===== config.mk =====
export PLATFORM = ihp-sg13g2
export DESIGN_NAME = baby_ram_responder
export DESIGN_NICKNAME = d
export VERILOG_FILES = /design/src/rtl/baby_ram_pkg.sv /design/src/rtl/baby_ram_array.sv /design/src/rtl/baby_ram_responder.sv
export SDC_FILE = /design/constraint.sdc
export NUM_CORES = 2
export LEC_CHECK = 0
export BUFFER_PORTS_ARGS = -buffer_cell sg13g2_buf_4
export CORE_ASPECT_RATIO = 0.8
export CORE_MARGIN = 30
export CORE_UTILIZATION = 30
export DETAILED_ROUTE_END_ITERATION = 7
export PLACE_DENSITY_LB_ADDON = 0.2
export SYNTH_ARGS = -nofsm -noshare
export SYNTH_HDL_FRONTEND = slang
export SYNTH_SLANG_ARGS = --single-unit

===== constraint.sdc =====
create_clock -name clock -period 27.9 [get_ports clock]
set_clock_uncertainty 0.2 [all_clocks]
set_input_delay 4.185 -clock clock [delete_from_list [all_inputs] [get_ports clock]]
set_output_delay 4.185 -clock clock [all_outputs]
set_load 0.03 [all_outputs]

===== src/rtl/baby_ram_pkg.sv =====
// Shared constants and state type for the Manchester Baby RAM responder.
package baby_ram_pkg;

  localparam int BABY_ADDR_W    = 5;
  localparam int BABY_WORD_W    = 32;
  localparam int BYTES_PER_WORD = BABY_WORD_W / 8;

  typedef enum logic [1:0] {
    RUN  = 2'd0,
    LOAD = 2'd1,
    DUMP = 2'd2
  } state_e;

endpackage


===== src/rtl/baby_ram_array.sv =====
// Word store with async clear, one write port and one combinational read port.
module baby_ram_array
  import baby_ram_pkg::*;
#(
  parameter int ADDR_W = BABY_ADDR_W,
  parameter int WORD_W = BABY_WORD_W
) (
  input  logic              clock,
  input  logic              reset_i,
  input  logic              we,
  input  logic [ADDR_W-1:0] waddr,
  input  logic [WORD_W-1:0] wdata,
  input  logic [ADDR_W-1:0] raddr,
  output logic [WORD_W-1:0] rdata
);

  localparam int DEPTH = 1 << ADDR_W;

  logic [WORD_W-1:0] mem [DEPTH];

  always_ff @(posedge clock or posedge reset_i) begin
    if (reset_i) begin
      for (int i = 0; i < DEPTH; i++) mem[i] <= '0;
    end else if (we) begin
      mem[waddr] <= wdata;
    end
  end

  assign rdata = mem[raddr];

endmodule


===== src/rtl/baby_ram_responder.sv =====
// Baby CPU RAM responder with a byte-wide host port for bulk load and dump.
//   state | meaning
//   RUN   | CPU owns memory; host load/dump requests sampled
//   LOAD  | host streams bytes into memory, CPU held off
//   DUMP  | memory streamed out byte by byte, CPU held off
module baby_ram_responder
  import baby_ram_pkg::*;
#(
  parameter int ADDR_W = BABY_ADDR_W,
  parameter int WORD_W = BABY_WORD_W
) (
  input  logic              clock,
  input  logic              reset_i,
  input  logic [ADDR_W-1:0] ram_addr_i,
  input  logic              ram_rw_en_i,
  input  logic [WORD_W-1:0] ram_data_i,
  output logic [WORD_W-1:0] ram_data_o,
  output logic              cpu_hold_o,
  input  logic              load_i,
  input  logic              dump_i,
  input  logic              host_valid_i,
  input  logic [7:0]        host_data_i,
  output logic              host_ready_o,
  output logic              dump_valid_o,
  output logic [7:0]        dump_data_o,
  input  logic              dump_ready_i,
  output logic              done_o
);

  localparam int BYTES = WORD_W / 8;
  localparam int BC_W  = (BYTES > 1) ? $clog2(BYTES) : 1;
  localparam logic [BC_W-1:0]   LAST_BYTE = BC_W'(BYTES - 1);
  localparam logic [ADDR_W-1:0] LAST_WORD = '1;

  state_e            state, state_nxt;
  logic [ADDR_W-1:0] word_cnt;
  logic [BC_W-1:0]   byte_cnt;
  logic [WORD_W-1:0] asm_q, load_word, rd_word, wdata;
  logic [ADDR_W-1:0] waddr, raddr;
  logic              we, done_q, advance, word_end, last_byte;

  baby_ram_array #(.ADDR_W(ADDR_W), .WORD_W(WORD_W)) u_array (
    .clock   (clock),
    .reset_i (reset_i),
    .we      (we),
    .waddr   (waddr),
    .wdata   (wdata),
    .raddr   (raddr),
    .rdata   (rd_word)
  );

  // Incoming host byte merged into its lane; written whole when the top lane arrives.
  always_comb begin
    load_word = asm_q;
    load_word[8*byte_cnt +: 8] = host_data_i;
  end

  assign word_end  = (byte_cnt == LAST_BYTE);
  assign last_byte = word_end && (word_cnt == LAST_WORD);
  assign advance   = ((state == LOAD) && host_valid_i) || ((state == DUMP) && dump_ready_i);
  assign done_o    = done_q;

  always_ff @(posedge clock or posedge reset_i) begin
    if (reset_i) state <= RUN;
    else         state <= state_nxt;
  end

  always_comb begin
    state_nxt    = state;
    cpu_hold_o   = 1'b0;
    host_ready_o = 1'b0;
    dump_valid_o = 1'b0;
    dump_data_o  = '0;
    ram_data_o   = '0;
    we           = 1'b0;
    waddr        = ram_addr_i;
    wdata        = ram_data_i;
    raddr        = ram_addr_i;
    case (state)
      RUN: begin
        ram_data_o = rd_word;
        we         = ram_rw_en_i;
        if (load_i)      state_nxt = LOAD;
        else if (dump_i) state_nxt = DUMP;
      end
      LOAD: begin
        cpu_hold_o   = 1'b1;
        host_ready_o = 1'b1;
        waddr        = word_cnt;
        wdata        = load_word;
        we           = host_valid_i && word_end;
        if (host_valid_i && last_byte) state_nxt = RUN;
      end
      DUMP: begin
        cpu_hold_o   = 1'b1;
        dump_valid_o = 1'b1;
        raddr        = word_cnt;
        dump_data_o  = rd_word[8*byte_cnt +: 8];
        if (dump_ready_i && last_byte) state_nxt = RUN;
      end
      default: state_nxt = RUN;
    endcase
  end

  // Counters sit at zero throughout RUN, so either transfer starts from byte 0.
  always_ff @(posedge clock or posedge reset_i) begin
    if (reset_i) begin
      word_cnt <= '0;
      byte_cnt <= '0;
      asm_q    <= '0;
      done_q   <= 1'b0;
    end else begin
      done_q <= advance && last_byte;
      if (state == RUN) begin
        word_cnt <= '0;
        byte_cnt <= '0;
      end else if (advance) begin
        if (word_end) begin
          byte_cnt <= '0;
          word_cnt <= word_cnt + 1'b1;
        end else begin
          byte_cnt <= byte_cnt + 1'b1;
        end
      end
      if ((state == LOAD) && host_valid_i) asm_q <= word_end ? '0 : load_word;
    end
  end

endmodule


==> flow_metrics.py <==
metrics = {
    "outcome": {
        "run_status": "finished with violations",
        "violations": "fanout limit",
    },
    "floorplan": {
        "tap_cells": 0,
        "dieArea_um2": 401000,
        "design.core.area_um2": 327000,
        "start_util": 0.301,
        "num_io_pins": 96,
        "die_w_um": 700,
        "die_h_um": 572,
        "core.rowCount": 135,
    },
    "synth": {
        "synth_xor_xnor_area_share": 0.000442,
        "synth_comb_area_leader": "multiplexers",
        "ys_types": 35,
        "ys_seq_elements": 1066,
        "yosys_warnings": 1,
        "yosys.area.top_type_share": 0.531,
        "synthesis.area_um2": 98400,
        "synthMuxAreaShare": 0.312,
        "synthCells": 4120,
        "synthTopCellsByCount": "mux2_1, dfrbpq_1, nand2_1",
        "yosys.area_share.simple": 0.0541,
        "syn_avg_cell_area_um2": 23.9,
        "synth_top_cell_by_area": "dfrbpq_1",
        "synth.area.top_cells": "dfrbpq_1, mux2_1, mux4_1",
        "synth_compound_area_frac": 0.0247,
        "ys.flop_type": "dfrbpq_1",
        "seq_area_frac_synth": 0.531,
        "syn_nets": 4172,
        "synth.most_common_cell": "mux2_1",
    },
    "sta": {
        "tightest_slew_ns": 1.49,
        "setup_viol": 0,
        "rsz0062_at_grt": "false",
        "drv_fanout": 2,
        "finalSetupTns_ns": 0,
        "fin_crit_ns": 12.58,
        "max_freq_mhz": 79.5,
        "holdWs_ns": 0.0772,
        "max_slew_margin": 0.407,
        "hold_viol": 0,
        "drv_slew": 0,
        "timing.final.crit_share": 0.451,
    },
    "worst_hold_path": {
        "hp-start": "asm_q[30]$_DFFE_PP0P_",
        "holdPathEnd": "asm_q[30]$_DFFE_PP0P_",
        "holdPathStages": 1,
        "hold_class": "reg2reg",
    },
    "cts": {
        "h-tree-depth": 5,
        "cts_tree": "built",
        "cts-buffers-inserted": 183,
        "cts_resized": 0,
        "clock_path_buffers": 4,
        "ctsHoldBuffers": 0,
        "clk_pin_slew_ns": 0.03,
        "root_buffer": "buf_16",
        "worstSkewPairLatency_ns": 0.45,
        "clock_sinks": 1066,
        "cts_setup_buffers": 0,
    },
    "layout": {
        "finish.net_count": 4626,
        "multi_input_area_um2": 38500,
        "fillers": 20200,
        "regArea_um2": 52200,
        "drive_gt1_frac": 0.0686,
        "fin_cells": 4580,
        "area_growth_pct": 7.93,
    },
    "routing": {
        "drt-vias-per-instance": 7.22,
        "drt_wl_total_um": 252000,
        "ant_nets": 0,
        "dr_wl_metal3_um": 131000,
        "avgRoutedWirePerCell_um": 55.1,
        "vias": 33100,
        "dr_wl_metal4_um": 3420,
        "wl_metal2_um": 118000,
        "drtPass1Iterations": 6,
        "first_iter_violations": 1563,
        "drc_errors": 0,
    },
    "worst_setup_path": {
        "critPathRequiredTime_ns": 23.52,
        "cp_max_fo": 8,
        "cp.arrival_ns": 8.19,
        "rrSetupSlack_ns": 23.05,
        "crit_start": "ram_addr_i[1]",
        "worst_r2r_startpoint": "byte_cnt[0]$_DFFE_PP0P_",
        "r2r_cells": 12,
        "cp-end-kind": "primary output",
        "startpoint_type": "primary input",
        "critical_path_class": "in2out",
        "reg2reg_to": "u_array.mem[467]$_DFFE_PP0P_",
    },
    "global_route": {
        "grt_use_metal3": 0.151,
        "antenna_found_initial": 3,
        "grt_usage": 0.0794,
        "overflow": 0,
        "grt_pass1_vias": 36600,
        "grt_pass1_wl_um": 348000,
        "grt_max_degree": 17,
        "top_usage_layer": "Metal2",
        "metal4_usage": 0.00117,
        "grt_util_metal2": 0.167,
    },
    "pwr": {
        "powerDensity_nw_per_um2": 52.2,
        "ir_drop_mv": 0.809,
        "power.leakage_nw": 14500,
    },
    "job": {
        "cap_violations": 0,
    },
    "place": {
        "gp_congestion": 0.461,
        "io_buffers": 95,
        "dp.cells": 4389,
        "dp_hpwl_um": 185000,
    },
}
-- worst max-delay path, stage by stage --
cell and delay [ns]:
buf_4 0.10, mux2_2 0.19, buf_1 0.20, buf_1 0.36, buf_1 0.24, buf_1 0.33, buf_1 0.23, buf_1 0.21
buf_1 0.23, buf_1 0.21, buf_1 0.24, mux2_1 0.22, a22oi_1 0.09, a21oi_1 0.15, nor4_2 0.51, nand4_1 0.20
nand4_1 0.13, buf_4 0.14
-- cell usage in the layout (no fill, tap or decap), drive strengths merged, types with 3 or more instances in the layout --
cell type	count
mux2	1439
dfrbpq	1066
buf	923
nand2	206
inv	159
nor2	152
mux4	121
a21oi	89
o21ai	73
nand3	67
nor2b	58
a22oi	52
and2	43
nand2b	28
nor4	23
a221oi	16
nor3	15
and3	11
a21o	10
nand4	10
or4	6
or2	5
xnor2	3
and4	3
-- logic make-up after synthesis --
group | Yosys count
AND/OR/NAND/NOR | 628
buffers and inverters | 623
flip-flops | 1066
multiplexers | 1560
AO/OA/AOI/OAI | 240
XOR/XNOR | 3
-- flip-flops by register name, summed over array words and instances (netlist names) --
register,count
word_cnt,5
byte_cnt,2
state,2
asm_q,32
done_o,1
u_array.mem,1024
-- routing by layer --
metal	share of wire	up-vias
Metal4	0.014	6
Metal5	0.00027	-
Metal1	-	16300
Metal2	0.47	16400
Metal3	0.52	359
-- area by class of cell --
| class | instances | area share |
|---|---|---|
| Inverter | 159 | 0.00815 |
| Sequential cell | 1066 | 0.491 |
| Antenna cell | 1 | 0.0000512 |
| Timing Repair Buffer | 733 | 0.0566 |
| Multi-Input combinational cell | 2431 | 0.363 |
| Clock buffer | 190 | 0.0811 |
-- per-stage QoR --
stage	util	instance area, um2	setup WS [ns]	total power, W
final	0.325	106000	15.32	0.00555
after global routing	0.325	106000	15.13	0.00574
after CTS	0.325	106000	15.41	0.00555
after detailed placement	0.299	97600	15.41	0.00405
after global placement	0.299	97600	15.39	0.00406
after floorplan	-	98400	5.46	0.00385
-- power by group --
group	switching [W]	total, W	internal, W
clock	0.000508	0.00151	0.000991
combinational	0.000638	0.00121	0.000567
sequential	0.000150	0.00283	0.00268
-- worst max path at each step --
| stage | to | slack (ns) | depth (start not counted) |
|---|---|---|---|
| final | dump_data_o[7] | 15.32 | 18 |
| after global placement | dump_data_o[7] | 15.39 | 18 |
| after detailed placement | dump_data_o[7] | 15.41 | 18 |
| after global routing | dump_data_o[7] | 15.13 | 18 |
| after CTS | dump_data_o[7] | 15.41 | 18 |
| after floorplan | asm_q[0]$_DFFE_PP0P_ | 5.46 | 1 |
(Power assumes the default switching activity.)
